The PDK used here is IHP SG13G2 with a modified .lib file: the timing, capacitance and power values were changed, while the .lef, .gds and wire RC files are unchanged. All results below are for the modified .lib, and differ from what the original PDK gives.

[config.mk]
export PLATFORM = ihp-sg13g2
export DESIGN_NAME = exposure_sequencer
export DESIGN_NICKNAME = d
export VERILOG_FILES = /design/src/rtl/exposure_sequencer_pkg.sv /design/src/rtl/exposure_sequencer_exp_write_list.sv /design/src/rtl/exposure_sequencer.sv
export SDC_FILE = /design/constraint.sdc
export NUM_CORES = 1
export LEC_CHECK = 0
export BUFFER_PORTS_ARGS = -buffer_cell sg13g2_buf_2
export CORE_AREA = 20 20 83 86
export DETAILED_ROUTE_END_ITERATION = 7
export DIE_AREA = 0 0 103 106
export GPL_TIMING_DRIVEN = 0
export LIB_FILES = /design/modified/sg13g2_stdcell_typ_1p20V_25C.lib
export PLACE_DENSITY = 0.65
export SETUP_SLACK_MARGIN = 0.1
export SLEW_MARGIN = 20
export SYNTH_ARGS = -nofsm -noshare
export SYNTH_HDL_FRONTEND = slang
export SYNTH_SLANG_ARGS = --single-unit
[constraint.sdc]
create_clock -name p_clk -period 1.69 [get_ports p_clk]
set_input_delay 0.169 -clock p_clk [delete_from_list [all_inputs] [get_ports p_clk]]
set_output_delay 0.169 -clock p_clk [all_outputs]
set_load 0.05 [all_outputs]
[src/rtl/exposure_sequencer_pkg.sv]
`default_nettype none
// ============================================================================
// Module      : exposure_sequencer_pkg
// Description : OV7670 register map, sequencer state type and exposure table
//               type shared by the exposure sequencer files.
// Revision    : 1.0 - initial release
// ============================================================================
package exposure_sequencer_pkg;

    localparam logic [7:0] c_ADDR_COM1  = 8'h04;
    localparam logic [7:0] c_ADDR_AECHH = 8'h07;
    localparam logic [7:0] c_ADDR_AECH  = 8'h10;
    localparam logic [7:0] c_ADDR_COM8  = 8'h13;

    typedef enum logic [1:0] {
        IDLE  = 2'd0,
        ISSUE = 2'd1,
        WAIT  = 2'd2,
        NEXT  = 2'd3
    } state_t;

    // Entry 0 is the short exposure, entry 2 the long one.
    typedef logic [2:0][15:0] exp_table_t;

    function automatic logic [1:0] next_index(input logic [1:0] idx);
        return (idx >= 2'd2) ? 2'd0 : idx + 2'd1;
    endfunction

endpackage
`default_nettype wire

[src/rtl/exposure_sequencer_exp_write_list.sv]
`default_nettype none
// ============================================================================
// Module      : exp_write_list
// Description : Maps the active job (mode or exposure), target index and write
//               counter to the SCCB register address/data and last-entry flag.
// Revision    : 1.0 - initial release
// ============================================================================
module exp_write_list
    import exposure_sequencer_pkg::*;
#(
    parameter exp_table_t EXP_TABLE   = '0,
    parameter logic [7:0] COM8_MANUAL = 8'h8E,
    parameter logic [7:0] COM8_AUTO   = 8'h8F
) (
    input  logic       i_is_exp,
    input  logic [1:0] i_target,
    input  logic       i_mode_manual,
    input  logic [1:0] i_wr_cnt,
    output logic [7:0] o_addr,
    output logic [7:0] o_data,
    output logic       o_last
);

    logic [15:0] w_aec;

    always_comb begin
        case (i_target)
            2'd1:    w_aec = EXP_TABLE[1];
            2'd2:    w_aec = EXP_TABLE[2];
            default: w_aec = EXP_TABLE[0];
        endcase
    end

    always_comb begin
        o_addr = c_ADDR_COM8;
        o_data = i_mode_manual ? COM8_MANUAL : COM8_AUTO;
        o_last = 1'b1;
        if (i_is_exp) begin
            case (i_wr_cnt)
                2'd0: begin
                    o_addr = c_ADDR_AECHH;
                    o_data = {2'b00, w_aec[15:10]};
                    o_last = 1'b0;
                end
                2'd1: begin
                    o_addr = c_ADDR_AECH;
                    o_data = w_aec[9:2];
                    o_last = 1'b0;
                end
                default: begin
                    o_addr = c_ADDR_COM1;
                    o_data = {6'b000000, w_aec[1:0]};
                    o_last = 1'b1;
                end
            endcase
        end
    end

endmodule
`default_nettype wire

[src/rtl/exposure_sequencer.sv]
`default_nettype none
// ============================================================================
// Module      : exposure_sequencer
// Description : HDR exposure stepper; writes COM8 mode changes and AEC table
//               steps to the camera through a single-request SCCB master.
// Revision    : 1.0 - initial release
// ============================================================================
module exposure_sequencer
    import exposure_sequencer_pkg::*;
#(
    parameter logic [15:0] EXP_SHORT   = 16'h0040,
    parameter logic [15:0] EXP_MID     = 16'h0180,
    parameter logic [15:0] EXP_LONG    = 16'h0600,
    parameter logic [7:0]  COM8_MANUAL = 8'h8E,
    parameter logic [7:0]  COM8_AUTO   = 8'h8F
) (
    input  logic       p_clk,
    input  logic       rst_n,
    input  logic       hdr_en,
    input  logic       take_pic,
    input  logic       change_exp,
    input  logic       sccb_ack,
    output logic       sccb_req,
    output logic [7:0] sccb_addr,
    output logic [7:0] sccb_data,
    output logic [1:0] exp_index,
    output logic       busy,
    output logic       overrun
);

    localparam exp_table_t c_EXP_TABLE = {EXP_LONG, EXP_MID, EXP_SHORT};

    state_t     r_state;
    state_t     w_state_nxt;
    logic       r_hdr_q;
    logic       r_mode_pend;
    logic       r_exp_pend;
    logic       r_overrun;
    logic       r_cancel;
    logic       r_is_exp;
    logic       r_mode_manual;
    logic [1:0] r_exp_index;
    logic [1:0] r_target;
    logic [1:0] r_wr_cnt;

    logic       w_rise;
    logic       w_fall;
    logic       w_exp_req;
    logic       w_load_mode;
    logic       w_load_exp;
    logic       w_step_done;
    logic       w_req;
    logic       w_last;
    logic [7:0] w_addr;
    logic [7:0] w_data;

    assign w_rise    = hdr_en & ~r_hdr_q;
    assign w_fall    = ~hdr_en & r_hdr_q;
    assign w_exp_req = change_exp & ~take_pic & hdr_en;

    // A step cancelled by an hdr_en fall still finishes its writes but leaves
    // exp_index at 0.
    assign w_step_done = (r_state == WAIT) && sccb_ack && w_last && r_is_exp && !r_cancel;

    exp_write_list #(
        .EXP_TABLE   (c_EXP_TABLE),
        .COM8_MANUAL (COM8_MANUAL),
        .COM8_AUTO   (COM8_AUTO)
    ) u_write_list (
        .i_is_exp      (r_is_exp),
        .i_target      (r_target),
        .i_mode_manual (r_mode_manual),
        .i_wr_cnt      (r_wr_cnt),
        .o_addr        (w_addr),
        .o_data        (w_data),
        .o_last        (w_last)
    );

    always_comb begin
        w_state_nxt = r_state;
        w_load_mode = 1'b0;
        w_load_exp  = 1'b0;
        case (r_state)
            IDLE: begin
                if (r_mode_pend) begin
                    w_load_mode = 1'b1;
                    w_state_nxt = ISSUE;
                end else if (r_exp_pend) begin
                    w_load_exp  = 1'b1;
                    w_state_nxt = ISSUE;
                end
            end
            ISSUE: w_state_nxt = WAIT;
            WAIT: begin
                if (sccb_ack) begin
                    w_state_nxt = NEXT;
                end
            end
            NEXT: w_state_nxt = w_last ? IDLE : ISSUE;
            default: w_state_nxt = IDLE;
        endcase
    end

    always_ff @(posedge p_clk or negedge rst_n) begin
        if (!rst_n) begin
            r_state       <= IDLE;
            r_hdr_q       <= 1'b0;
            r_mode_pend   <= 1'b0;
            r_exp_pend    <= 1'b0;
            r_overrun     <= 1'b0;
            r_cancel      <= 1'b0;
            r_is_exp      <= 1'b0;
            r_mode_manual <= 1'b0;
            r_exp_index   <= 2'd0;
            r_target      <= 2'd0;
            r_wr_cnt      <= 2'd0;
        end else begin
            r_state <= w_state_nxt;
            r_hdr_q <= hdr_en;

            if (w_rise || w_fall) begin
                r_mode_pend <= 1'b1;
            end else if (w_load_mode) begin
                r_mode_pend <= 1'b0;
            end

            // exp_pend is a one-deep queue: it is consumed when the step is
            // loaded, so one further request may wait behind a running step.
            if (w_exp_req) begin
                r_exp_pend <= 1'b1;
            end else if (w_fall || w_load_exp) begin
                r_exp_pend <= 1'b0;
            end

            if (w_exp_req && r_exp_pend && !w_load_exp) begin
                r_overrun <= 1'b1;
            end

            if (w_fall) begin
                r_cancel <= 1'b1;
            end else if (w_load_mode || w_load_exp) begin
                r_cancel <= 1'b0;
            end

            if (w_fall) begin
                r_exp_index <= 2'd0;
            end else if (w_step_done) begin
                r_exp_index <= r_target;
            end

            if (w_load_mode || w_load_exp) begin
                r_is_exp      <= w_load_exp;
                r_target      <= next_index(r_exp_index);
                r_mode_manual <= r_hdr_q;
                r_wr_cnt      <= 2'd0;
            end else if (r_state == NEXT && !w_last) begin
                r_wr_cnt <= r_wr_cnt + 2'd1;
            end
        end
    end

    // Bus outputs decode straight from state so reset removes them at once.
    assign w_req     = (r_state == ISSUE) || (r_state == WAIT);
    assign sccb_req  = w_req;
    assign sccb_addr = w_req ? w_addr : 8'h00;
    assign sccb_data = w_req ? w_data : 8'h00;
    assign exp_index = r_exp_index;
    assign busy      = (r_state != IDLE);
    assign overrun   = r_overrun;

endmodule
`default_nettype wire

[ihp-sg13g2_excerpts/config.mk]
# From ihp-sg13g2/config.mk (excerpt)
# A value set with ?= is a default, which the design's own settings replace.
export DONT_USE_CELLS += \
sg13g2_lgcp_1 \
sg13g2_sighold \
sg13g2_slgcp_1 \
sg13g2_dfrbp_2
export MIN_ROUTING_LAYER    ?= Metal2
export MAX_ROUTING_LAYER    ?= Metal5
[ihp-sg13g2_excerpts/tech.lef]
# From ihp-sg13g2/lef/sg13g2_tech.lef (excerpt)
LAYER Metal2
  TYPE ROUTING ;
  DIRECTION VERTICAL ;
  PITCH 0.48 ;
  WIDTH 0.20 ;
END Metal2
LAYER Metal3
  TYPE ROUTING ;
  DIRECTION HORIZONTAL ;
  PITCH 0.42 ;
  WIDTH 0.20 ;
END Metal3
LAYER Metal4
  TYPE ROUTING ;
  DIRECTION VERTICAL ;
  PITCH 0.48 ;
  WIDTH 0.20 ;
END Metal4
LAYER Metal5
  TYPE ROUTING ;
  DIRECTION HORIZONTAL ;
  PITCH 0.42 ;
  WIDTH 0.20 ;
END Metal5
# From ihp-sg13g2/lef/sg13g2_stdcell.lef (excerpt)
SITE CoreSite
  CLASS CORE ;
  SIZE 0.48 BY 3.78 ;
END CoreSite
[ihp-sg13g2_excerpts/setRC.tcl]
# From ihp-sg13g2/setRC.tcl (excerpt)
# Resistance in kohm and capacitance in pF, per um of wire. Final timing uses extracted values instead.
set_layer_rc -layer Metal2 -resistance 2.53519E-03 -capacitance 1.69121E-04
set_layer_rc -layer Metal3 -resistance 1.54329E-03 -capacitance 1.82832E-04
set_layer_rc -layer Metal4 -resistance 6.31424E-04 -capacitance 1.66454E-04
set_layer_rc -layer Metal5 -resistance 6.84051E-04 -capacitance 8.57431E-05
set_wire_rc -signal -resistance 2.07259E-03 -capacitance 1.73072E-04
set_wire_rc -clock -resistance 2.48603E-03 -capacitance 1.44812E-04
[ihp-sg13g2_excerpts/modified/cells.lib]
/* Modified .lib (not the original IHP SG13G2 values) */
/* Excerpt of the modified library that the flow read. Cells: for some kinds of gate, the type with
   the most total area after synthesis of run 1. It also covers part of the worst setup path after
   synthesis of run 1. Delay tables are given for some arcs of that path, cut to the rows and
   columns near its slews and loads. The other tables are samples, cut to their first index points.
   Everything else is left out. */
/* /design/modified/sg13g2_stdcell_typ_1p20V_25C.lib (modified) */
library (sg13g2_stdcell_typ_1p20V_25C) {
  delay_model : table_lookup;
  capacitive_load_unit (1,pf);
  leakage_power_unit : "1pW";
  time_unit : "1ns";
  voltage_unit : "1V";
  nom_voltage : 1.2;
  power_lut_template (POWER_7x7ds1) {
    variable_1 : input_transition_time;
    variable_2 : total_output_net_capacitance;
  }
  lu_table_template (TIMING_DELAY_7x7ds1) {
    variable_1 : input_net_transition;
    variable_2 : total_output_net_capacitance;
  }
  power_lut_template (passive_POWER_7x1ds1) {
    variable_1 : input_transition_time;
  }
  cell (sg13g2_a21oi_1) {
    area : 9.072;
    cell_leakage_power : 171.716;
    pin (Y) {
      direction : "output";
      function : "!((A1*A2)+B1)";
      timing () {
        related_pin : "A1";
        timing_sense : negative_unate;
        timing_type : combinational;
        cell_rise (TIMING_DELAY_7x7ds1) {
          index_1 ("0.0186, 0.0966");
          index_2 ("0.001, 0.0234, 0.039");
          values ( \
            "0.0539467, 0.205508, 0.309046", \
            "0.083545, 0.242836, 0.346862" \
          );
        }
      }
    }
    pin (A1) {
      direction : "input";
      capacitance : 0.00331531;
    }
    pin (A2) {
      direction : "input";
      capacitance : 0.00335444;
    }
    pin (B1) {
      direction : "input";
      capacitance : 0.00316612;
    }
  }
  cell (sg13g2_and2_1) {
    area : 9.072;
    cell_leakage_power : 158.251;
    pin (X) {
      direction : "output";
      function : "(A*B)";
      timing () {
        related_pin : "A";
        timing_sense : positive_unate;
        timing_type : combinational;
        cell_rise (TIMING_DELAY_7x7ds1) {
          index_1 ("0.0186, 0.0966, 0.174");
          index_2 ("0.001, 0.0234, 0.039");
          values ( \
            "0.0735902, 0.149941, 0.198451", \
            "0.109321, 0.186752, 0.235178", \
            "0.132768, 0.211116, 0.259793" \
          );
        }
      }
    }
    pin (A) {
      direction : "input";
      capacitance : 0.00203405;
    }
    pin (B) {
      direction : "input";
      capacitance : 0.0020289;
    }
  }
  cell (sg13g2_buf_1) {
    area : 7.2576;
    cell_leakage_power : 177.61;
    pin (X) {
      direction : "output";
      function : "A";
      timing () {
        related_pin : "A";
        timing_sense : positive_unate;
        timing_type : combinational;
        cell_rise (TIMING_DELAY_7x7ds1) {
          index_1 ("0.0186, 0.0966");
          index_2 ("0.001, 0.0234");
          values ( \
            "0.0974138, 0.226017", \
            "0.16263, 0.292487" \
          );
        }
      }
    }
    pin (A) {
      direction : "input";
      capacitance : 0.00271607;
    }
  }
  cell (sg13g2_dfrbpq_1) {
    area : 48.9888;
    cell_leakage_power : 847.457;
    pin (Q) {
      direction : "output";
      function : "IQ";
      timing () {
        related_pin : "CLK";
        timing_sense : non_unate;
        timing_type : rising_edge;
        cell_rise (TIMING_DELAY_7x7ds1) {
          index_1 ("0.0186, 0.0966");
          index_2 ("0.001, 0.0234, 0.039");
          values ( \
            "0.200079, 0.283592, 0.339036", \
            "0.24817, 0.332419, 0.388012" \
          );
        }
      }
    }
    pin (CLK) {
      direction : "input";
      capacitance : 0.00307434;
      internal_power () {
        rise_power (passive_POWER_7x1ds1) {
          index_1 ("0.0186, 0.0966");
          values ( \
            "0.0101631, 0.00980766" \
          );
        }
      }
    }
    pin (D) {
      direction : "input";
      capacitance : 0.00157578;
    }
    pin (RESET_B) {
      direction : "input";
      capacitance : 0.00564619;
    }
    ff (IQ,IQN) {
      clear : "RESET_B'";
      clocked_on : "CLK";
      next_state : "D";
    }
  }
  cell (sg13g2_inv_1) {
    area : 5.4432;
    cell_leakage_power : 111.516;
    pin (Y) {
      direction : "output";
      function : "!(A)";
    }
    pin (A) {
      direction : "input";
      capacitance : 0.0025807;
    }
  }
  cell (sg13g2_inv_2) {
    area : 7.2576;
    pin (Y) {
      direction : "output";
      function : "!(A)";
      timing () {
        related_pin : "A";
        timing_sense : negative_unate;
        timing_type : combinational;
        cell_rise (TIMING_DELAY_7x7ds1) {
          index_1 ("0.0966, 0.174, 0.3294");
          index_2 ("0.0468, 0.078, 0.1296");
          values ( \
            "0.234425, 0.317639, 0.450366", \
            "0.296194, 0.389395, 0.527666", \
            "0.392361, 0.509779, 0.670677" \
          );
        }
      }
    }
    pin (A) {
      direction : "input";
      capacitance : 0.00510739;
    }
  }
  cell (sg13g2_mux2_1) {
    area : 18.144;
    cell_leakage_power : 268.51;
    pin (X) {
      direction : "output";
      function : "(!S*A0)+(S*A1)";
      timing () {
        related_pin : "A0";
        timing_sense : positive_unate;
        timing_type : combinational;
        cell_rise (TIMING_DELAY_7x7ds1) {
          index_1 ("0.0186, 0.0966");
          index_2 ("0.001, 0.0234, 0.039");
          values ( \
            "0.15397, 0.291601, 0.378111", \
            "0.223182, 0.361461, 0.448159" \
          );
        }
      }
      internal_power () {
        related_pin : "S";
        rise_power (POWER_7x7ds1) {
          index_1 ("0.0186, 0.0966, 0.174");
          index_2 ("0.001, 0.0234");
          values ( \
            "0.00998445, 0.0104031", \
            "0.00988397, 0.0102814", \
            "0.00984965, 0.0101692" \
          );
        }
      }
    }
    pin (A0) {
      direction : "input";
      capacitance : 0.00222444;
    }
    pin (A1) {
      direction : "input";
      capacitance : 0.00230769;
    }
    pin (S) {
      direction : "input";
      capacitance : 0.00404025;
    }
  }
  cell (sg13g2_nand2_1) {
    area : 7.2576;
    cell_leakage_power : 84.4954;
    pin (Y) {
      direction : "output";
      function : "!(A*B)";
      timing () {
        related_pin : "B";
        timing_sense : negative_unate;
        timing_type : combinational;
        cell_fall (TIMING_DELAY_7x7ds1) {
          index_1 ("0.0966, 0.174, 0.3294");
          index_2 ("0.001, 0.0234");
          values ( \
            "0.0662608, 0.183217", \
            "0.082108, 0.217958", \
            "0.10249, 0.27482" \
          );
        }
      }
    }
    pin (A) {
      direction : "input";
      capacitance : 0.00245304;
    }
    pin (B) {
      direction : "input";
      capacitance : 0.0025314;
    }
  }
  cell (sg13g2_nor2b_1) {
    area : 9.072;
    cell_leakage_power : 157.612;
    pin (Y) {
      direction : "output";
      function : "!(A+!B_N)";
    }
    pin (A) {
      direction : "input";
      capacitance : 0.00344971;
    }
    pin (B_N) {
      direction : "input";
      capacitance : 0.0026738;
    }
  }
  cell (sg13g2_nor4_1) {
    area : 10.8864;
    pin (Y) {
      direction : "output";
      function : "!(A+B+C+D)";
      timing () {
        related_pin : "B";
        timing_sense : negative_unate;
        timing_type : combinational;
        cell_rise (TIMING_DELAY_7x7ds1) {
          index_1 ("0.0186, 0.0966, 0.174, 0.3294");
          index_2 ("0.039, 0.0648");
          values ( \
            "1.08284, 1.6673", \
            "1.13474, 1.72009", \
            "1.17602, 1.76202", \
            "1.2551, 1.84168" \
          );
        }
      }
    }
    pin (A) {
      direction : "input";
      capacitance : 0.00352436;
    }
    pin (B) {
      direction : "input";
      capacitance : 0.00354354;
    }
    pin (C) {
      direction : "input";
      capacitance : 0.00350735;
    }
    pin (D) {
      direction : "input";
      capacitance : 0.00334246;
    }
  }
  cell (sg13g2_o21ai_1) {
    area : 9.072;
    cell_leakage_power : 233.018;
    pin (Y) {
      direction : "output";
      function : "!((A1+A2)*B1)";
      timing () {
        related_pin : "A1";
        timing_sense : negative_unate;
        timing_type : combinational;
        cell_rise (TIMING_DELAY_7x7ds1) {
          index_1 ("0.0186, 0.0966");
          index_2 ("0.001, 0.0234, 0.039");
          values ( \
            "0.0888992, 0.297424, 0.440209", \
            "0.126813, 0.340523, 0.483684" \
          );
        }
      }
      internal_power () {
        related_pin : "B1";
        rise_power (POWER_7x7ds1) {
          index_1 ("0.0186, 0.0966, 0.174");
          index_2 ("0.001, 0.0234");
          values ( \
            "0.00181245, 0.00236207", \
            "0.00164831, 0.00210947", \
            "0.001807, 0.00195466" \
          );
        }
      }
    }
    pin (A1) {
      direction : "input";
      capacitance : 0.00337155;
    }
    pin (A2) {
      direction : "input";
      capacitance : 0.0033406;
    }
    pin (B1) {
      direction : "input";
      capacitance : 0.00320963;
    }
  }
  cell (sg13g2_or2_1) {
    area : 9.072;
    cell_leakage_power : 235.535;
    pin (X) {
      direction : "output";
      function : "(A+B)";
      timing () {
        related_pin : "A";
        timing_sense : positive_unate;
        timing_type : combinational;
        cell_rise (TIMING_DELAY_7x7ds1) {
          index_1 ("0.0186, 0.0966, 0.174");
          index_2 ("0.001, 0.0234, 0.039");
          values ( \
            "0.0715857, 0.155373, 0.210533", \
            "0.118784, 0.203236, 0.258463", \
            "0.149221, 0.234777, 0.289952" \
          );
        }
      }
    }
    pin (A) {
      direction : "input";
      capacitance : 0.00271563;
    }
    pin (B) {
      direction : "input";
      capacitance : 0.00252683;
    }
  }
  cell (sg13g2_tielo) {
    area : 7.2576;
    cell_leakage_power : 91.9783;
    pin (L_LO) {
      direction : "output";
      function : "0";
    }
  }
  cell (sg13g2_xnor2_1) {
    area : 14.5152;
    cell_leakage_power : 253.197;
    pin (Y) {
      direction : "output";
      function : "!(A^B)";
      timing () {
        related_pin : "B";
        timing_sense : non_unate;
        timing_type : combinational;
        cell_fall (TIMING_DELAY_7x7ds1) {
          index_1 ("0.174, 0.3294, 0.6408");
          index_2 ("0.001, 0.0234, 0.039");
          values ( \
            "0.100821, 0.247665, 0.329821", \
            "0.125479, 0.309795, 0.40199", \
            "0.154386, 0.406123, 0.519774" \
          );
        }
      }
    }
    pin (A) {
      direction : "input";
      capacitance : 0.00657749;
    }
    pin (B) {
      direction : "input";
      capacitance : 0.00595332;
    }
  }
}
# results with the modified .lib
# == Use of the excerpt's cells after synthesis of run 1 ==
# synth_cells_by_type
lib_cell,n,area_um2
dfrbpq_1,15,734.8
mux2_1,5,90.7
o21ai_1,9,81.6
buf_1,9,65.3
a21oi_1,6,54.4
and2_1,6,54.4
nor2b_1,5,45.4
nand2_1,6,43.5
inv_1,6,32.7
xnor2_1,1,14.5
nor4_1,1,10.9
or2_1,1,9.1
inv_2,1,7.3
tielo,1,7.3
types not in the excerpt (10),21,223.2
total,93,1475.1

# == Cell delays on the worst setup path before layout of run 1 ==
# OpenSTA, ideal clock, no wires.
# synth_path_start
kind,register to output
launch_clk_at_ns,0.0000
# synth_arcs
lib_cell,pins,edges,input_transition_ns,fanout,load_pF,arc_delay_ns,out_arrival_ns
dfrbpq_1,CLK->Q,rise->rise,0.0000,9,0.0333,0.3070,0.3070
xnor2_1,B->Y,rise->fall,0.1825,6,0.0202,0.2296,0.5366
inv_2,A->Y,fall->rise,0.1735,4,0.0567,0.3253,0.8619
nand2_1,B->Y,rise->fall,0.2680,2,0.0069,0.1361,0.9980
nor4_1,B->Y,fall->rise,0.0983,1,0.0500,1.3852,2.3832
# synth_path_end
arrival_ns,2.3832
required_ns,1.5210
path_slack_ns,-0.8622

# results with the modified .lib
==> qor.yml, run 1 <==
synth:
  ys_seq_area_share_pct: 49.82
  synth_warnings: 1
  synth_cell_types: 24
  syn_avg_cell_area_um2: 15.86
  netlist_area_mm2: 0.001475
  ys_ff_latch: 15
  synthCells: 93
global_routing:
  antenna_found_initial: 0
  grt_pass1_vias: 738
  grt_max_degree: 9
  grt_usage_pct: 4.210
  grt_pass1_wl_um: 4824
  grt_overflow: 0
power:
  p_int_w: 0.001208
  switching_share_pct: 45.07
  power_frac_seq_pct: 27.2
  leakagePower_nw: 177.4
  clkPwrFrac_pct: 6.1
  p_per_area_mw_per_mm2: 931.6
  combPwrFrac_pct: 66.7
  p_sw_w: 0.0009912
  max-vdd-ir-drop_v: 0.005402
setup_path:
  arrival_ps: 1870
  cpLargestDelayFamily: "buffers and inverters"
  crit_path_start_kind: "flop"
  crit_type: "reg -> out"
  worst-path-max-fanout: 4
  critPathMaxStageDelay_ps: 370
  crit_chain: "xnor2_1 -> inv_4 -> nand2_2 -> nor4_2 -> buf_8"
  cp.required_ps: 1520
  r2r_slack_ps: -60
  endpoint_kind: "output pin"
  slowest_stage: "nor4_2"
  cp_num_buf_inv: 2
place:
  port_buffers: 22
  gp_congestion: 0.5521
  dpl-instance-area_mm2: 0.001804
  hpwl_um: 2270
  placed_cells_incl_taps: 122
clocking:
  clk_pin_slew_ps: 110
  h-tree-depth: 2
  cts_buffers: 5
  root_buffer: "buf_2"
  clock_latency_ps: 410
  tritoncts: "done"
  cts_sinks: 15
  clock_path_buffers: 2
timing:
  setup_violations: 17
  fin_crit_sh_pct: 120.7
  layout_setup_ws_ps: -350.7
  min_period_ps: 2041
  drv_fanout: 0
  fmax_ghz: 0.4900
  fin_skew_ps: 13.33
  hold_violations: 0
  slew_headroom_pct: 82.77
  drv_slew: 0
  tightestPinTransition_ps: 432.0
  rsz0062_at_grt: "true"
floorplanning:
  coreArea_mm2: 0.003774
  dieArea_mm2: 0.01092
  taps: 0
  die_h_um: 106
  die_w_um: 103
  io_pins: 27
  row_count: 16
  start_util_pct: 39.09
status:
  failed_checks: "setup timing"
  status: "complete, but fails checks"
drt:
  drt_iter0_drc: 53
  first_pass_iters: 4
  via_per_inst: 5.047
  wl_per_cell_um: 21.43
  drtAntennaViolNets: 0
  vias: 752
  drc_errors: 0
  wl_um: 3193
layout:
  final_design_area_no_fill_mm2: 0.002361
  nets: 154
  fin_cells: 149
  fin_util_pct: 62.55
  drive_gt1_share_pct: 40.94
  diodes: 0
  area_growth_pct: 60.02
min_path:
  worstHoldPathType: "in -> reg"
job:
  drv_cap: 0
## cell usage after synthesis
master	count	area share, %
nand3b_1	2	1.7
nor2_1	5	2.5
a21o_1	1	0.86
nand3_1	3	1.8
xor2_1	1	0.98
tielo	1	0.49
xnor2_1	1	0.98
or2_1	1	0.62
nand2_1	6	3.0
inv_2	1	0.49
nor2b_1	5	3.1
inv_1	6	2.2
inv_4	1	0.74
nand2b_1	3	1.8
nor2_2	3	2.2
o21ai_1	9	5.5
and4_1	1	0.98
dfrbpq_1	15	50
nor4_1	1	0.74
a21oi_1	6	3.7
mux2_1	5	6.2
buf_1	9	4.4
nor4_2	1	1.5
and2_1	6	3.7
## layer usage
| metal | routed length, um | part of all wire [%] | GRT usage, % |
|---|---|---|---|
| Metal3 | 1385 | 43 | 6.715 |
| Metal4 | 95 | 3.0 | 0 |
| Metal5 | 0 | 0 | 0 |
| Metal2 | 1712 | 54 | 10.71 |
## layout make-up
class                           count  area [um^2]
Fill cell                         194         1413
Multi-Input combinational cell     60        667.7
Clock buffer                        6        54.43
Tie cell                            4        29.03
Buffer                              9        132.5
Sequential cell                    15        745.7
Clock inverter                      2        10.89
Inverter                            8        54.43
Timing Repair Buffer               45        665.9
## path summary, 6_finish.rpt
check,from,endpoint,depth (start not counted)
max in group asynchronous,rst_n,exp_index[1]$_DFFE_PN0P_,2
worst max register to register,r_state[0]$_DFFE_PN0P_,r_target[0]$_DFFE_PN0P_,6
worst min register to register,overrun$_DFFE_PN0P_,overrun$_DFFE_PN0P_,2
worst min-delay path,change_exp,r_exp_pend$_DFFE_PN0P_,3
min in group asynchronous,rst_n,r_state[0]$_DFFE_PN0P_,2
worst max-delay path,r_state[0]$_DFFE_PN0P_,sccb_data[4],5
## sequential cells by signal, indices dropped and copies added, names as in the netlist
name and count:
overrun 1, r_is_exp 1, r_hdr_q 1, r_cancel 1, exp_index 2, r_mode_manual 1
r_wr_cnt 2, r_target 2, r_state 2, r_mode_pend 1, r_exp_pend 1
## worst register-to-register path, delay by kind of cell (launching register included)
family / cells / stage delay, ps
flip-flops: 1 / 300
AND/OR/NAND/NOR: 2 / 440
buffers and inverters: 3 / 460
multiplexers: 1 / 410
## power groups by stage
stage	registers (W)	clock network [W]	logic (W)
3_5_place_dp	0.000607	0	0.000996
2_1_floorplan	0.000606	0	0.000766
3_3_place_gp	0.000619	0	0.000960
6_report	0.000598	0.000134	0.00147
4_1_cts	0.000603	0.000135	0.00138
5_1_grt	0.000606	0.000154	0.00156
## layout by cell type (no fill, tap or decap)
| master | instances |
|---|---|
| a21o_1 | 1 |
| a21oi_1 | 4 |
| a21oi_2 | 2 |
| and2_1 | 5 |
| and2_2 | 1 |
| and4_2 | 1 |
| buf_1 | 22 |
| buf_16 | 3 |
| buf_2 | 18 |
| buf_8 | 16 |
| dfrbpq_1 | 9 |
| dfrbpq_2 | 6 |
| dlygate4sd3_1 | 1 |
| inv_1 | 8 |
| inv_4 | 2 |
| mux2_1 | 5 |
| nand2_1 | 4 |
| nand2_2 | 2 |
| nand2b_1 | 3 |
| nand3_1 | 3 |
| nand3b_1 | 2 |
| nor2_1 | 3 |
| nor2_2 | 5 |
| nor2b_1 | 2 |
| nor2b_2 | 3 |
| nor4_2 | 2 |
| o21ai_1 | 9 |
| or2_1 | 1 |
| tielo | 4 |
| xnor2_1 | 1 |
| xor2_1 | 1 |
## kinds of logic (layout without fill, tap and decap cells)
kind of cell    after synthesis  count (layout)  synth area share, %
buf+inv                      17              70                7.872
other cells                   1               4               0.4920
compound gates               16              16                10.09
xor+xnor                      2               2                1.968
mux                           5               5                6.150
flops                        15              15                49.82
simple gates                 37              37                23.62
## stage by stage
stage | hold WS (ps) | power [W] | TNS [ps] | worst slack [ps]
after global routing | 26.53 | 0.002318 | -4993 | -472.3
after global placement | 360.6 | 0.001579 | -4.745 | -4.745
final | 42.79 | 0.002199 | -2833 | -350.7
after detailed placement | 364.8 | 0.001603 | -2413 | -382.4
after floorplan | 210.3 | 0.001372 | -327.3 | -168.1
after CTS | 44.38 | 0.002115 | -4694 | -448.7
## repair_timing
action                                  CTS  global route
endpoints found under the setup margin   19            25
setup buffers                             9            11
endpoints found under the hold margin     1             0
hold buffers                              1             0
pin swaps                                 6             7
resized for setup                        42            10
(Power assumes the default switching activity.)
==> inputs of run 2 (changes only) <==
--- a/config.mk
+++ b/config.mk
@@ -11,6 +11,7 @@
 export DIE_AREA = 0 0 103 106
 export GPL_TIMING_DRIVEN = 0
 export LIB_FILES = /design/modified/sg13g2_stdcell_typ_1p20V_25C.lib
+export MAX_ROUTING_LAYER = Metal4
 export PLACE_DENSITY = 0.65
 export SETUP_SLACK_MARGIN = 0.1
 export SLEW_MARGIN = 20
# results with the modified .lib
==> run 2 against run 1 <==
Against the previous run: clock power barely moved; non-clock buffer count up 1; largest cell class unchanged; critical path type unchanged; core utilization rose by 0.63 points; wire length grew 0.53%; clock skew fell by 1.3 ps; first-iteration DRC count fell by 11%; hold slack better by 8.6 ps; largest power group unchanged; global-route usage increased by 1.7 points; sequential power is essentially flat; setup slack better by 10 ps; the run still ends with setup timing unresolved; fmax is 0.51% higher; final cell count rose by 0.67%.
==> qor.yml, run 2 (synthesized netlist as in run 1, its figures left out) <==
power:
  p_per_area_mw_per_mm2: 931.0  # was 931.6 mW/mm^2
  clkPwrFrac_pct: 6.0  # was 6.1%
  p_int_w: 0.001222  # was 0.001208 W
  power_frac_seq_pct: 27.0  # was 27.2%
  max-vdd-ir-drop_v: 0.005901  # was 0.005402 V
  p_sw_w: 0.0009974  # was 0.0009912 W
  combPwrFrac_pct: 67.0  # was 66.7%
  leakagePower_nw: 176.0  # was 177.4 nW
  switching_share_pct: 44.94  # was 45.07%
clocking:
  tritoncts: "done"  # unchanged
  clock_latency_ps: 400  # was 410 ps
  clk_pin_slew_ps: 110  # about the same
  root_buffer: "buf_2"  # unchanged
  cts_sinks: 15  # unchanged
  cts_buffers: 5  # unchanged
  h-tree-depth: 2  # unchanged
  clock_path_buffers: 2  # unchanged
job:
  drv_cap: 0  # unchanged
timing:
  setup_violations: 21  # was 17
  drv_slew: 0  # unchanged
  hold_violations: 0  # unchanged
  fmax_ghz: 0.4925  # was 0.4900 GHz
  slew_headroom_pct: 82.77  # unchanged
  finalSetupTns_ps: -3572  # was -2833 ps
  drv_fanout: 0  # unchanged
  min_period_ps: 2030  # was 2041 ps
  whs_ps: 51.43  # was 42.79 ps
  rsz0062_at_grt: "true"  # unchanged
  fin_skew_ps: 12.01  # was 13.33 ps
  tightestPinTransition_ps: 432.0  # unchanged
  layout_setup_ws_ps: -340.3  # was -350.7 ps
  fin_crit_sh_pct: 120.1  # was 120.7%
setup_path:
  crit_type: "reg -> out"  # unchanged
  worst-path-max-fanout: 4  # unchanged
  crit_path_start_kind: "flop"  # unchanged
  cp.required_ps: 1520  # about the same
  arrival_ps: 1860  # was 1870 ps
  endpoint_kind: "output pin"  # unchanged
drt:
  drtAntennaViolNets: 0  # unchanged
  via_per_inst: 5.087  # was 5.047
  dr_wl_metal3_um: 1398  # was 1385 um
  drt_iter0_drc: 47  # was 53
  wl_um: 3210  # was 3193 um
  wl_metal2_um: 1701  # was 1712 um
  wl_metal4_um: 110  # was 95 um
  first_pass_iters: 4  # unchanged
  vias: 763  # was 752
  drc_errors: 0  # unchanged
  wl_per_cell_um: 21.40  # was 21.43 um
global_routing:
  grt_pass1_wl_um: 4838  # was 4824 um
  grt_usage_pct: 5.929  # was 4.210%
  use_metal3_pct: 6.682  # was 6.715%
  grt_use_metal2_pct: 10.80  # was 10.71%
  top_usage_layer: "Metal2"  # unchanged
  use_metal4_pct: 0  # unchanged
  grt_pass1_vias: 737  # was 738
  grt_max_degree: 9  # unchanged
  antenna_found_initial: 0  # unchanged
  grt_overflow: 0  # unchanged
status:
  failed_checks: "setup timing"  # unchanged
  status: "complete, but fails checks"  # unchanged
floorplanning:
  taps: 0  # unchanged
  row_count: 16  # unchanged
  start_util_pct: 39.09  # unchanged
  die_w_um: 103  # unchanged
  io_pins: 27  # unchanged
  dieArea_mm2: 0.01092  # unchanged
  coreArea_mm2: 0.003774  # unchanged
  die_h_um: 106  # unchanged
layout:
  layout_commonest_cell: "buf_1"  # unchanged
  drive_gt1_share_pct: 41.33  # was 40.94%
  nets: 155  # was 154
  diodes: 0  # unchanged
  final_cell_mix: "buf_1, buf_2, buf_8"  # unchanged
  area_growth_pct: 61.62  # was 60.02%
  fill_cells: 192  # was 194
place:
  port_buffers: 22  # unchanged
  hpwl_um: 2270  # unchanged
  gp_congestion: 0.6874  # was 0.5521
min_path:
  worstHoldPathType: "in -> reg"  # unchanged
run 2: cell types whose count changed in the layout (fill, tap and decap cells not counted), sizes merged:
cell,delta
buf,+1
run 2: critical path: stages, from the launching register on:
cell      delay, ps
dfrbpq_2        300
xnor2_1         240
inv_4           120
nand2_2          90
nor4_2          370
buf_8           340
run 2: what timing repair did:
item / CTS / global route
gates cloned: 0 / 0
setup buffers: 9 / 13
hold buffers: 1 / 0
gates resized for setup: 42 / 12
pin swaps: 6 / 8
endpoints found under the setup margin: 19 / 25
endpoints found under the hold margin: 1 / 0
run 2: worst paths after layout:
check | from | end | slack, ps | depth (start not counted)
max | r_state[0]$_DFFE_PN0P_ | sccb_data[4] | -340 | 5
min | change_exp | r_exp_pend$_DFFE_PN0P_ | 50 | 3
max reg2reg | r_state[1]$_DFFE_PN0P_ | r_target[0]$_DFFE_PN0P_ | -200 | 7
min reg2reg | overrun$_DFFE_PN0P_ | overrun$_DFFE_PN0P_ | 430 | 2
max in group asynchronous | rst_n | exp_index[1]$_DFFE_PN0P_ | 1080 | 2
min in group asynchronous | rst_n | r_state[0]$_DFFE_PN0P_ | 550 | 2
run 2: final cells by class:
| cell class | count | area [um^2] | area share [%] |
|---|---|---|---|
| Clock inverter | 2 | 10.89 | 0.4566 |
| Sequential cell | 15 | 745.7 | 31.28 |
| Inverter | 8 | 54.43 | 2.283 |
| Timing Repair Buffer | 46 | 689.5 | 28.92 |
| Buffer | 9 | 132.5 | 5.556 |
| Tie cell | 4 | 29.03 | 1.218 |
| Multi-Input combinational cell | 60 | 667.7 | 28.01 |
| Clock buffer | 6 | 54.43 | 2.283 |
run 2: through the flow:
stage                     total power, W  setup WS (ps)  instance area, um^2  cells  utilization (%)
after floorplan                 0.001372         -168.1                 1575     96                -
after global placement          0.001579         -4.745                 1774    118            47.02
after detailed placement        0.001603         -382.4                 1804    122            47.79
after CTS                       0.002115         -448.7                 2259    140            59.86
after global routing            0.002338         -472.3                 2384    150            63.17
final                           0.002220         -340.3                 2384    150            63.17
run 2: power groups by stage:
stage | Clock (W) | Sequential (W) | Combinational [W]
after global routing | 0.000154 | 0.000606 | 0.00158
after CTS | 0.000135 | 0.000603 | 0.00138
after detailed placement | 0 | 0.000607 | 0.000996
final | 0.000133 | 0.000599 | 0.00149
after floorplan | 0 | 0.000606 | 0.000766
after global placement | 0 | 0.000619 | 0.000960
run 2: per-layer routing:
layer   vias up  share of wire [%]
Metal4        0                3.4
Metal3       20                 44
Metal1      418                  -
Metal5        -                  0
Metal2      325                 53
==> inputs of run 3 (changes only) <==
--- a/config.mk
+++ b/config.mk
@@ -12,9 +12,10 @@
 export GPL_TIMING_DRIVEN = 0
 export LIB_FILES = /design/modified/sg13g2_stdcell_typ_1p20V_25C.lib
 export MAX_ROUTING_LAYER = Metal4
-export PLACE_DENSITY = 0.65
+export PLACE_DENSITY = 0.68
 export SETUP_SLACK_MARGIN = 0.1
 export SLEW_MARGIN = 20
 export SYNTH_ARGS = -nofsm -noshare
 export SYNTH_HDL_FRONTEND = slang
+export SYNTH_HIERARCHICAL = 1
 export SYNTH_SLANG_ARGS = --single-unit
# results with the modified .lib
==> run 3 against run 2 <==
Against the previous run: the flow still finishes with violations (setup timing); non-clock buffer count down 5; combinational power down 10%; synthesized area up 8.7%; clock skew up 2.5 ps; design area down 6.5%; setup slack better by 150 ps; die area unchanged; wire length down 2.5%; critical path depth unchanged; flip-flop and latch count unchanged; critical path type unchanged; critical endpoint is now sccb_addr[4]; largest cell class is now registers.
==> qor.yml, run 3 <==
floorplanning:
  die_h_um: 106  # unchanged
  die_w_um: 103  # unchanged
  dieArea_mm2: 0.01092  # unchanged
  start_util_pct: 42.50  # was 39.09%
  io_pins: 27  # unchanged
  taps: 0  # unchanged
  coreArea_mm2: 0.003774  # unchanged
  row_count: 16  # unchanged
clocking:
  h-tree-depth: 2  # unchanged
  cts_sinks: 15  # unchanged
  cts_buffers: 5  # unchanged
  tritoncts: "done"  # unchanged
  root_buffer: "buf_2"  # unchanged
  clock_latency_ps: 430  # was 400 ps
  clk_pin_slew_ps: 110  # about the same
  clock_path_buffers: 2  # unchanged
place:
  place_ws_ps: -127.4  # was -382.4 ps
  hpwl_um: 2279  # was 2270 um
  dpl-instance-area_mm2: 0.001853  # was 0.001804 mm^2
  port_buffers: 22  # unchanged
  gp_congestion: 0.6868  # was 0.6874
synth:
  synth_warnings: 4  # was 1
  synth_cell_types: 24  # unchanged
  syn_avg_cell_area_um2: 15.13  # was 15.86 um^2
  synth_top_area_share_pct: 45.82  # was 49.82%
  synthCells: 106  # was 93
  synth_common_cells: "and2_1, dfrbpq_1, buf_1, inv_1"  # was dfrbpq_1, buf_1, o21ai_1
  yosys.cell_count.top_type: "and2_1"  # was dfrbpq_1
  synthTopCellsByArea: "dfrbpq_1, and2_1, mux2_1, buf_1, nand2b_1"  # was dfrbpq_1, mux2_1, o21ai_1, buf_1, a21oi_1
  ys_seq_area_share_pct: 45.82  # was 49.82%
  synth_ff_type: "dfrbpq_1"  # unchanged
  ys_ff_latch: 15  # unchanged
  netlist_area_mm2: 0.001604  # was 0.001475 mm^2
  yosysTopAreaCell: "dfrbpq_1"  # unchanged
power:
  p_per_area_mw_per_mm2: 950.3  # was 931.0 mW/mm^2
  max-vdd-ir-drop_v: 0.004272  # was 0.005901 V
  leakagePower_nw: 177.3  # was 176.0 nW
drt:
  first_pass_iters: 4  # unchanged
  drc_errors: 0  # unchanged
  wl_per_cell_um: 19.80  # was 21.40 um
  wl_um: 3129  # was 3210 um
  vias: 768  # was 763
  drtAntennaViolNets: 0  # unchanged
  via_per_inst: 4.861  # was 5.087
  drt_iter0_drc: 55  # was 47
layout:
  final_design_area_no_fill_mm2: 0.002230  # was 0.002384 mm^2
  area_growth_pct: 39.03  # was 61.62%
  diodes: 0  # unchanged
  drive_gt1_share_pct: 29.75  # was 41.33%
  layout_commonest_cell: "buf_1"  # unchanged
  nets: 163  # was 155
  final_cell_mix: "buf_1, buf_2, and2_1"  # was buf_1, buf_2, buf_8
global_routing:
  grt_pass1_vias: 786  # was 737
  grt_overflow: 0  # unchanged
  grt_usage_pct: 5.901  # was 5.929%
  grt_max_degree: 9  # unchanged
  antenna_found_initial: 0  # unchanged
  grt_pass1_wl_um: 4896  # was 4838 um
job:
  drv_cap: 0  # unchanged
timing:
  slew_headroom_pct: 81.64  # was 82.77%
  setup_violations: 17  # was 21
  tightestPinTransition_ps: 460.4  # was 432.0 ps
  layout_setup_ws_ps: -188.3  # was -340.3 ps
  min_period_ps: 1878  # was 2030 ps
  drv_slew: 0  # unchanged
  drv_fanout: 0  # unchanged
  fmax_ghz: 0.5324  # was 0.4925 GHz
  whs_ps: 240.5  # was 51.43 ps
  fin_crit_sh_pct: 111.1  # was 120.1%
  fin_skew_ps: 14.50  # was 12.01 ps
  hold_violations: 0  # unchanged
  rsz0062_at_grt: "true"  # unchanged
setup_path:
  crit_type: "reg -> out"  # unchanged
  crit_path_start_kind: "flop"  # unchanged
  arrival_ps: 1710  # was 1860 ps
  critical_path.most_common_cell: "buf_8"
  slowest_stage: "dfrbpq_2"  # was nor4_2
  critPathMaxStageDelay_ps: 290  # was 370 ps
  cp.required_ps: 1520  # about the same
  worst-path-max-fanout: 7  # was 4
  crit_chain: "xor2_1 -> buf_2 -> buf_8 -> and2_1 -> buf_8"  # was xnor2_1 -> inv_4 -> nand2_2 -> nor4_2 -> buf_8
  endpoint_kind: "output pin"  # unchanged
min_path:
  worstHoldPathType: "in -> reg"  # unchanged
status:
  status: "complete, but fails checks"  # unchanged
  failed_checks: "setup timing"  # unchanged
==> run 3: per-stage QoR <==
stage	util, %	setup TNS (ps)	total power [W]	std cells
6_report	59.09	-2278	0.002119	158
5_1_grt	59.09	-4605	0.002249	158
2_1_floorplan	-	0	0.001498	109
3_3_place_gp	48.51	0	0.001712	131
4_1_cts	56.68	-2485	0.002069	149
3_5_place_dp	49.09	-699.1	0.001743	134
==> run 3: what timing repair did <==
item	CTS	global route
endpoints found under the setup margin	15	22
hold buffers	2	1
gates resized for setup	24	5
pin swaps	6	5
setup buffers	5	8
hold endpoints to repair	2	1
==> run 3: cell type report <==
class / instances / area, um^2
tie cells: 4 / 29.03
inverters: 10 / 61.69
clock inverters: 2 / 10.89
clock buffers: 6 / 54.43
plain buffers: 9 / 67.13
repair buffers: 41 / 513.5
fillers: 205 / 1544
multi-input cells: 71 / 745.7
flip-flops and latches: 15 / 747.5
==> run 3: worst max-delay path, delay by kind of cell (launching register included) <==
family | cells | cell delay (ps)
XOR/XNOR | 1 | 190
flip-flops | 1 | 290
buffers and inverters | 3 | 670
AND/OR/NAND/NOR | 1 | 140
==> run 3: final timing paths <==
path | startpoint | end | slack, ps | depth (start not counted)
min in group asynchronous | rst_n | r_is_exp$_DFFE_PN0P_ | 540 | 2
hold / removal | sccb_ack | r_state[0]$_DFFE_PN0P_ | 240 | 4
setup reg to reg | r_state[1]$_DFFE_PN0P_ | r_mode_manual$_DFFE_PN0P_ | -70 | 5
hold reg to reg | overrun$_DFFE_PN0P_ | overrun$_DFFE_PN0P_ | 440 | 2
setup / recovery | r_state[0]$_DFFE_PN0P_ | sccb_addr[4] | -190 | 5
max in group asynchronous | rst_n | r_target[0]$_DFFE_PN0P_ | 1060 | 2
==> run 3: cell families (layout without fill, tap and decap cells) <==
logic type / after synthesis / count (layout) / share of synthesized area [%]
DFF: 15 / 15 / 45.82
other: 1 / 4 / 0.4525
xor gates and xnor gates: 3 / 3 / 2.715
AOI/OAI and AO/OA: 12 / 12 / 7.009
muxes: 6 / 6 / 6.788
buffers and inverters: 19 / 68 / 7.806
and+or+nand+nor: 50 / 50 / 29.41
==> run 3: layer usage <==
layer   wire, um  share of wire (%)  global-route usage, %
Metal2      1700                 54                  10.80
Metal3      1413                 45                  6.616
Metal4        15               0.48                      0
Metal5         0                  0                      -
==> run 3: report_power, final <==
group	switching (W)	internal, W
clock	0.0000922	0.0000489
combinational	0.000879	0.000464
sequential	0.0000614	0.000573
